## config.mk

```make
export PLATFORM = ihp-sg13g2
export DESIGN_NAME = muldiv_unit
export DESIGN_NICKNAME = d
export VERILOG_FILES = /design/src/rtl/muldiv_unit.sv
export SDC_FILE = /design/constraint.sdc
export NUM_CORES = 1
export LEC_CHECK = 0
export ABC_AREA = 0
export BUFFER_PORTS_ARGS = -buffer_cell sg13g2_buf_2
export CAP_MARGIN = 20
export CORE_ASPECT_RATIO = 1.2
export CORE_MARGIN = 20
export CORE_UTILIZATION = 40
export CTS_CLUSTER_DIAMETER = 60
export CTS_CLUSTER_SIZE = 7
export DETAILED_ROUTE_END_ITERATION = 10
export GPL_ROUTABILITY_DRIVEN = 0
export GPL_TIMING_DRIVEN = 1
export SYNTH_ARGS = -nofsm -noshare
export SYNTH_HDL_FRONTEND = slang
export SYNTH_SLANG_ARGS = --single-unit
```

## constraint.sdc

```tcl
create_clock -name clk -period 3.57 [get_ports clk]
set_clock_uncertainty 0.1 [all_clocks]
set_input_delay 0.714 -clock clk [delete_from_list [all_inputs] [get_ports clk]]
set_output_delay 0.714 -clock clk [all_outputs]
set_load 0.01 [all_outputs]
```

## src/rtl/muldiv_unit.sv

```systemverilog
// Purpose: iterative 32x32 multiply (shift-add) and divide (restoring) unit with HI/LO result registers.
// Latency: md_start accepted at edge N gives done=1 in the cycle after edge N+32 (33 cycles), for every op.
// Backpressure: busy=1 for the 32 RUN cycles; md_start, mthi and mtlo are ignored while busy is high.
module muldiv_unit (
    input  logic        clk,
    input  logic        rst_n,
    input  logic [31:0] srcA,
    input  logic [31:0] srcB,
    input  logic        md_start,
    input  logic [1:0]  md_op,
    input  logic        mthi,
    input  logic        mtlo,
    output logic        busy,
    output logic        done,
    output logic        div_by_zero,
    output logic [31:0] hi,
    output logic [31:0] lo
);

    typedef enum logic [1:0] {
        S_IDLE = 2'd0,
        S_RUN  = 2'd1,
        S_DONE = 2'd2
    } state_t;

    // Architectural and control state
    state_t      state_q, state_d;
    logic [4:0]  cnt_q, cnt_d;
    logic        busy_q, busy_d;
    logic        done_q, done_d;
    logic        dbz_q, dbz_d;
    logic [31:0] hi_q, hi_d;
    logic [31:0] lo_q, lo_d;

    // Latched operation: op class, raw dividend, operand signs
    logic        is_div_q, is_div_d;
    logic [31:0] srca_q, srca_d;
    logic        neg_a_q, neg_a_d;
    logic        neg_b_q, neg_b_d;

    // Working registers. Multiply: whi:wlo is the running product/multiplier,
    // mcand is |multiplicand|. Divide: whi is the partial remainder, wlo holds
    // the dividend bits being shifted out and quotient bits shifted in,
    // mcand is |divisor|.
    logic [31:0] mcand_q, mcand_d;
    logic [31:0] whi_q, whi_d;
    logic [31:0] wlo_q, wlo_d;

    // Iteration datapath
    logic        start_acc;
    logic        op_signed;
    logic [31:0] abs_a;
    logic [31:0] abs_b;
    logic [32:0] m_sum;
    logic [31:0] m_hi;
    logic [31:0] m_lo;
    logic [32:0] d_shift;
    logic        d_ge;
    logic [31:0] d_diff;
    logic [31:0] d_hi;
    logic [31:0] d_lo;
    logic [63:0] prod;
    logic [31:0] quot;
    logic [31:0] rem;
    logic        res_neg;

    assign busy        = busy_q;
    assign done        = done_q;
    assign div_by_zero = dbz_q;
    assign hi          = hi_q;
    assign lo          = lo_q;

    // One shift-add / shift-subtract step on the working registers, plus sign fix-up of the final step
    always_comb begin
        start_acc = md_start & ~busy_q;
        op_signed = ~md_op[0];
        abs_a     = (op_signed && srcA[31]) ? (~srcA + 32'd1) : srcA;
        abs_b     = (op_signed && srcB[31]) ? (~srcB + 32'd1) : srcB;

        // Multiply: add multiplicand when the current multiplier bit is set, then shift right
        m_sum = {1'b0, whi_q} + (wlo_q[0] ? {1'b0, mcand_q} : 33'd0);
        m_hi  = m_sum[32:1];
        m_lo  = {m_sum[0], wlo_q[31:1]};

        // Divide: shift next dividend bit into the remainder, subtract the divisor if it fits.
        // When it fits, the difference is below the divisor so 32 bits of it are exact.
        d_shift = {whi_q, wlo_q[31]};
        d_ge    = (d_shift >= {1'b0, mcand_q});
        d_diff  = d_shift[31:0] - mcand_q;
        d_hi    = d_ge ? d_diff : d_shift[31:0];
        d_lo    = {wlo_q[30:0], d_ge};

        // Magnitude results are negated when operand signs differ; remainder follows the dividend
        res_neg = neg_a_q ^ neg_b_q;
        prod    = res_neg ? (~{m_hi, m_lo} + 64'd1) : {m_hi, m_lo};
        quot    = res_neg ? (~d_lo + 32'd1) : d_lo;
        rem     = neg_a_q ? (~d_hi + 32'd1) : d_hi;
    end

    // Next-state logic for the IDLE/RUN/DONE sequencer, operand latch and HI/LO writes
    always_comb begin
        state_d  = state_q;
        cnt_d    = cnt_q;
        busy_d   = busy_q;
        done_d   = 1'b0;
        dbz_d    = 1'b0;
        hi_d     = hi_q;
        lo_d     = lo_q;
        is_div_d = is_div_q;
        srca_d   = srca_q;
        neg_a_d  = neg_a_q;
        neg_b_d  = neg_b_q;
        mcand_d  = mcand_q;
        whi_d    = whi_q;
        wlo_d    = wlo_q;

        case (state_q)
            S_IDLE, S_DONE: begin
                if (start_acc) begin
                    // Start wins over mthi/mtlo in the same cycle
                    state_d  = S_RUN;
                    busy_d   = 1'b1;
                    cnt_d    = 5'd0;
                    is_div_d = md_op[1];
                    srca_d   = srcA;
                    neg_a_d  = op_signed & srcA[31];
                    neg_b_d  = op_signed & srcB[31];
                    whi_d    = 32'd0;
                    mcand_d  = md_op[1] ? abs_b : abs_a;
                    wlo_d    = md_op[1] ? abs_a : abs_b;
                end else begin
                    state_d = S_IDLE;
                    busy_d  = 1'b0;
                    if (mthi) hi_d = srcA;
                    if (mtlo) lo_d = srcA;
                end
            end
            S_RUN: begin
                cnt_d = cnt_q + 5'd1;
                whi_d = is_div_q ? d_hi : m_hi;
                wlo_d = is_div_q ? d_lo : m_lo;
                if (cnt_q == 5'd31) begin
                    state_d = S_DONE;
                    busy_d  = 1'b0;
                    done_d  = 1'b1;
                    if (!is_div_q) begin
                        hi_d = prod[63:32];
                        lo_d = prod[31:0];
                    end else if (mcand_q == 32'd0) begin
                        // Divide by zero: all-ones quotient, dividend passed through as remainder
                        hi_d  = srca_q;
                        lo_d  = 32'hFFFF_FFFF;
                        dbz_d = 1'b1;
                    end else begin
                        hi_d = rem;
                        lo_d = quot;
                    end
                end
            end
            default: begin
                state_d = S_IDLE;
                busy_d  = 1'b0;
            end
        endcase
    end

    // All state registers; reset aborts any operation and clears HI/LO
    always_ff @(posedge clk or negedge rst_n) begin
        if (!rst_n) begin
            state_q  <= S_IDLE;
            cnt_q    <= 5'd0;
            busy_q   <= 1'b0;
            done_q   <= 1'b0;
            dbz_q    <= 1'b0;
            hi_q     <= 32'd0;
            lo_q     <= 32'd0;
            is_div_q <= 1'b0;
            srca_q   <= 32'd0;
            neg_a_q  <= 1'b0;
            neg_b_q  <= 1'b0;
            mcand_q  <= 32'd0;
            whi_q    <= 32'd0;
            wlo_q    <= 32'd0;
        end else begin
            state_q  <= state_d;
            cnt_q    <= cnt_d;
            busy_q   <= busy_d;
            done_q   <= done_d;
            dbz_q    <= dbz_d;
            hi_q     <= hi_d;
            lo_q     <= lo_d;
            is_div_q <= is_div_d;
            srca_q   <= srca_d;
            neg_a_q  <= neg_a_d;
            neg_b_q  <= neg_b_d;
            mcand_q  <= mcand_d;
            whi_q    <= whi_d;
            wlo_q    <= wlo_d;
        end
    end

endmodule

```

==> results.cfg, run 1 <==
[clock_network]
cts_root_buf = buf_16
numCtsBuffers = 43
clk_latency_ns = 0.27
clock_sinks = 204
cts_tree = built
clk_path_buf_depth = 3
htree_levels = 3
clkSlewWorstSetupHoldPaths_ns = 0.02

[drt]
drtIter0Drc = 1503
drt-pass1-iter-count = 5
wirelength_mm = 105
detail-route-antenna-nets = 0
post-route-drc-count = 0
wl_per_cell_um = 31.2
route.detailed.vias_per_inst = 6.78
vias = 22835

[yosys]
synthesis.area_um2 = 39200
ys_types = 41
mappedNetlistNets = 3198
synth_warnings = 1
synth_cells = 3127
synth-main-ff-cell = dfrbpq_1
synth-seq-area-share = 0.255
syn_avg_cell_area_um2 = 12.5
synth-seq-cells = 204

[min_path]
hold_class = flop to flop

[place]
placed_area_um2 = 39900
io_buffers = 137
hpwl_mm = 86.5

[critical_path]
critPathKind = flop to flop
arrival_ns = 3.39
cp_max_fo = 5
path_cells = buf_1, and2_1, a221oi_1, nand3b_1, buf_1, buf_1, nand3_1, a221oi_1, or3_1, nand4_1, nor4_2, and4_2, nand4_1, buf_4, a21oi_2, nand3_1, a21oi_1, mux2_2, a21oi_2, a22oi_1
critPathRequiredTime_ns = 3.61
cpMostUsedCell = buf_1
cp-end-kind = flop
crit_path_start_kind = flop
max_stage_delay_ns = 0.28
crit_slowest_cell = and4_2

[floorplanning]
fp.dieW_um = 326
die_h_um = 383
top_level_ports = 138
start_util = 0.404
dieArea_um2 = 125000
core_area_um2 = 97200
rows = 90
taps = 0

[grt]
overflow = 0
grt_max_degree = 9
grt_use_total = 0.107
antenna_found_initial = 0
grt_pass1_vias = 21865
grt_pass1_wl_mm = 157

[final_layout]
layout-drive-gt1-share = 0.0813
nFillCells = 6169
synthToLayoutAreaGrowth_pct = 8.39
antenna_cells = 0
postLayoutCellArea_um2 = 42500
nNetsFinal = 3424
mostFrequentLayoutCells = buf_1 (427), nand2_1 (340), o21ai_1 (328)
final_common_cell = buf_1

[timing]
fin_crit_ns = 3.35
tns_ns = 0
maxSlewViolCount = 0
hold_violations = 0
drv_fanout = 0
fin_crit_sh = 0.938
setup_viol = 0
rsz0062_at_grt = false
worst_slew_pin_slew_ns = 0.464
maxClockFrequency_mhz = 299
relSlewSlack = 0.815

[outcome]
run_status = finished, final reports clean

[run]
cap_viol_max_count = 0
-- kinds of logic after synthesis --
| family | synth area share |
|---|---|
| and+or+nand+nor | 0.257 |
| AOI/OAI and AO/OA | 0.214 |
| DFF | 0.255 |
| buffers and inverters | 0.118 |
| xor gates and xnor gates | 0.107 |
| muxes | 0.0486 |
-- Yosys cell counts (21+ instances only) --
master | n | area [um^2]
nor2b_1 | 43 | 390
nand2_1 | 341 | 2470
xnor2_1 | 197 | 2860
nor3_1 | 79 | 717
nand2b_1 | 58 | 526
and3_1 | 28 | 356
a221oi_1 | 98 | 1420
xor2_1 | 92 | 1340
buf_4 | 46 | 668
inv_1 | 122 | 664
nor2_1 | 271 | 1970
a21o_1 | 59 | 749
nand4_1 | 32 | 348
and2_1 | 68 | 617
a21oi_1 | 256 | 2320
o21ai_1 | 328 | 2980
nor4_1 | 28 | 305
mux2_1 | 104 | 1890
or2_1 | 38 | 345
a22oi_1 | 83 | 900
buf_2 | 87 | 789
buf_1 | 264 | 1920
dfrbpq_1 | 204 | 9990
nand3_1 | 88 | 798
buf_8 | 21 | 495
-- through the flow --
stage,hold slack [ns],std cells,setup WS (ns),utilization
3_3_place_gp,0.170,3297,0.0652,0.411
6_report,0.177,3370,0.221,0.437
3_5_place_dp,0.176,3297,0.0405,0.411
2_1_floorplan,0.160,3127,0.329,-
4_1_cts,0.183,3359,0.128,0.436
5_1_grt,0.192,3370,0.0000864,0.437
-- cell type report --
| type | instances | area, um^2 | area share |
|---|---|---|---|
| Clock buffer | 53 | 2340 | 0.0550 |
| Timing Repair Buffer | 600 | 4760 | 0.112 |
| Clock inverter | 9 | 68.9 | 0.00162 |
| Sequential cell | 204 | 10000 | 0.235 |
| Inverter | 126 | 724 | 0.0170 |
| Multi-Input combinational cell | 2378 | 24600 | 0.579 |
-- final timing paths --
| path | start | to | slack (ns) | cells past startpoint |
|---|---|---|---|---|
| setup / recovery | wlo_q[0] | hi[31] | 0.22 | 20 |
| hold / removal | hi[11] | hi[11] | 0.18 | 2 |
| setup reg to reg | wlo_q[0] | hi[31] | 0.22 | 20 |
| hold reg to reg | hi[11] | hi[11] | 0.18 | 2 |
| max in group asynchronous | rst_n | lo[6] | 1.84 | 5 |
| min in group asynchronous | rst_n | whi_q[27] | 0.70 | 1 |
-- layer usage --
metal	track usage	up-vias	routed length, um
Metal4	0.00433	17	7150
Metal2	0.267	10671	51900
Metal5	0	-	157
Metal3	0.166	910	45900
Metal1	-	11237	-
-- repair_timing --
action | in CTS | in global routing
setup endpoints to repair | 0 | 10
hold buffers | 0 | 0
setup buffers | 0 | 11
resized for setup | 0 | 11
-- registers in the layout, summed over array words and instances, names as in the netlist --
signal,cells
wlo_q,32
whi_q,32
is_div_q,1
srca_q,32
mcand_q,32
neg_b_q,1
div_by_zero,1
done,1
hi,32
cnt_q,5
state_q,2
neg_a_q,1
lo,32
-- critical path, delay by kind of cell, from the launching register on --
family	cells	cell delay, ns
buffers and inverters	4	0.46
flip-flops	1	0.20
AO/OA/AOI/OAI	6	0.73
AND/OR/NAND/NOR	9	1.53
multiplexers	1	0.20
Power of run 1 is left out: the tool's default activity adds up to more than one toggle a clock period on the data nets, which glitch-free logic cannot reach.
==> inputs of run 2 (changes only) <==
CAP_MARGIN = unset   (was 20)
CELL_PAD_IN_SITES_DETAIL_PLACEMENT = 0   (was unset)
CELL_PAD_IN_SITES_GLOBAL_PLACEMENT = 1   (was unset)
PLACE_DENSITY_LB_ADDON = 0.1   (was unset)
==> run 2 against run 1 <==
Sequential share of layout area grew 0.074 points. Maximum frequency down 1.5%. Sequential cell count did not move. Die area unchanged. First-iteration DRC count is 3.9% lower. Critical endpoint is now hi[28]. Largest cell class unchanged. Highest routed layer is now Metal4.
==> results.cfg, run 2 (same netlist as run 1, synthesis figures left out) <==
[outcome]
run_status = finished, final reports clean

[place]
io_buffers = 137
hpwl_mm = 94.6
placed_cells = 3332

[drt]
route.detailed.vias_per_inst = 6.63
wirelength_mm = 112
wl_per_cell_um = 33.0
detail-route-antenna-nets = 0
drt-pass1-iter-count = 5
post-route-drc-count = 0
vias = 22493
drtIter0Drc = 1445

[final_layout]
antenna_cells = 0
nNetsFinal = 3460
fin_cells = 3394
mostFrequentLayoutCells = buf_1 (451), nand2_1 (339), o21ai_1 (328)
layout-drive-gt1-share = 0.0837
final_common_cell = buf_1
synthToLayoutAreaGrowth_pct = 8.14

[clock_network]
clock_sinks = 204
cts_hold_buf = 0
clkSlewWorstSetupHoldPaths_ns = 0.02
htree_levels = 3
numCtsBuffers = 40
clk_path_buf_depth = 3
cts_root_buf = buf_16
cts_tree = built
clk_latency_ns = 0.27

[timing]
maxSlewViolCount = 0
rsz0062_at_grt = true
relSlewSlack = 0.791
hold_violations = 0
drv_fanout = 0
maxClockFrequency_mhz = 294
worst_slew_pin_slew_ns = 0.525
fin_crit_sh = 0.953
fin_crit_ns = 3.40
setup_viol = 0

[floorplanning]
core_area_um2 = 97200
start_util = 0.404
die_h_um = 383
fp.dieW_um = 326
taps = 0
top_level_ports = 138
rows = 90
dieArea_um2 = 125000

[critical_path]
arrival_ns = 3.44
cp_max_fo = 8
r2r_start = mcand_q[6]
cp-end-kind = flop
crit_slowest_cell = dfrbpq_1
worstPathBufferInverterCount = 3
critPathTopFamily = compound AO/OA/AOI/OAI gates
crit_path_start_kind = flop
critPathRequiredTime_ns = 3.61
setup.worst_path.start = mcand_q[6]
critPathKind = flop to flop
max_stage_delay_ns = 0.30
path_cells = buf_1, nand2b_1, o21ai_1, a22oi_1, a21o_1, a21o_1, a21oi_1, buf_4, nand2_1, a221oi_1, and4_2, and3_1, and3_1, nand4_1, buf_4, o21ai_1, xnor2_1, a221oi_1, nor3_1

[grt]
grt_max_degree = 9
grt_pass1_vias = 22458
antenna_found_initial = 0
grt_pass1_wl_mm = 166
grt_use_total = 0.114
overflow = 0

[min_path]
hold_class = flop to flop
min_from = srca_q[24]

[run]
cap_viol_max_count = 0
-- run 2: layer usage --
metal   global-route usage  routed length, um  up-vias
Metal5                   0                  0        -
Metal4            0.000745               3840        0
Metal3               0.192              52300      571
Metal2               0.273              56000    10624
Metal1                   -                  -    11298
-- run 2: worst paths after layout --
path | endpoint | slack, ns | cells after the start
setup / recovery | hi[28] | 0.17 | 19
hold / removal | srca_q[24] | 0.18 | 2
setup reg to reg | hi[28] | 0.17 | 19
hold reg to reg | srca_q[24] | 0.18 | 2
max in group asynchronous | hi[12] | 1.89 | 5
min in group asynchronous | mcand_q[22] | 0.78 | 2
-- run 2: final cells by class --
| class | instances | area (um^2) |
|---|---|---|
| Clock buffer | 42 | 1910 |
| Clock inverter | 5 | 32.7 |
| Fill cell | 6278 | 54800 |
| Inverter | 126 | 726 |
| Multi-Input combinational cell | 2378 | 24600 |
| Sequential cell | 204 | 10000 |
| Timing Repair Buffer | 639 | 5090 |
-- run 2: metrics by stage --
stage / utilization / hold slack [ns] / setup slack [ns] / instance area, um^2 / TNS [ns]
CTS: 0.434 / 0.182 / 0.00900 / 42200 / 0
detailed placement: 0.414 / 0.176 / -0.161 / 40300 / -0.717
global route: 0.436 / 0.197 / -0.0682 / 42400 / -0.242
finish: 0.436 / 0.179 / 0.169 / 42400 / 0
global placement: 0.414 / 0.171 / -0.173 / 40300 / -1.23
floorplan: - / 0.160 / 0.329 / 39200 / 0
-- run 2: repair_timing --
item,CTS,global route
gates resized for setup,1,26
pin swaps,0,22
setup endpoints to repair,13,20
setup buffers,0,15
-- run 2: worst min-delay path, stage by stage, from the launching register on --
cell and delay [ns]:
dfrbpq_1 0.17, nand2_1 0.03, o21ai_1 0.04
Power of run 2 is left out for the same reason.
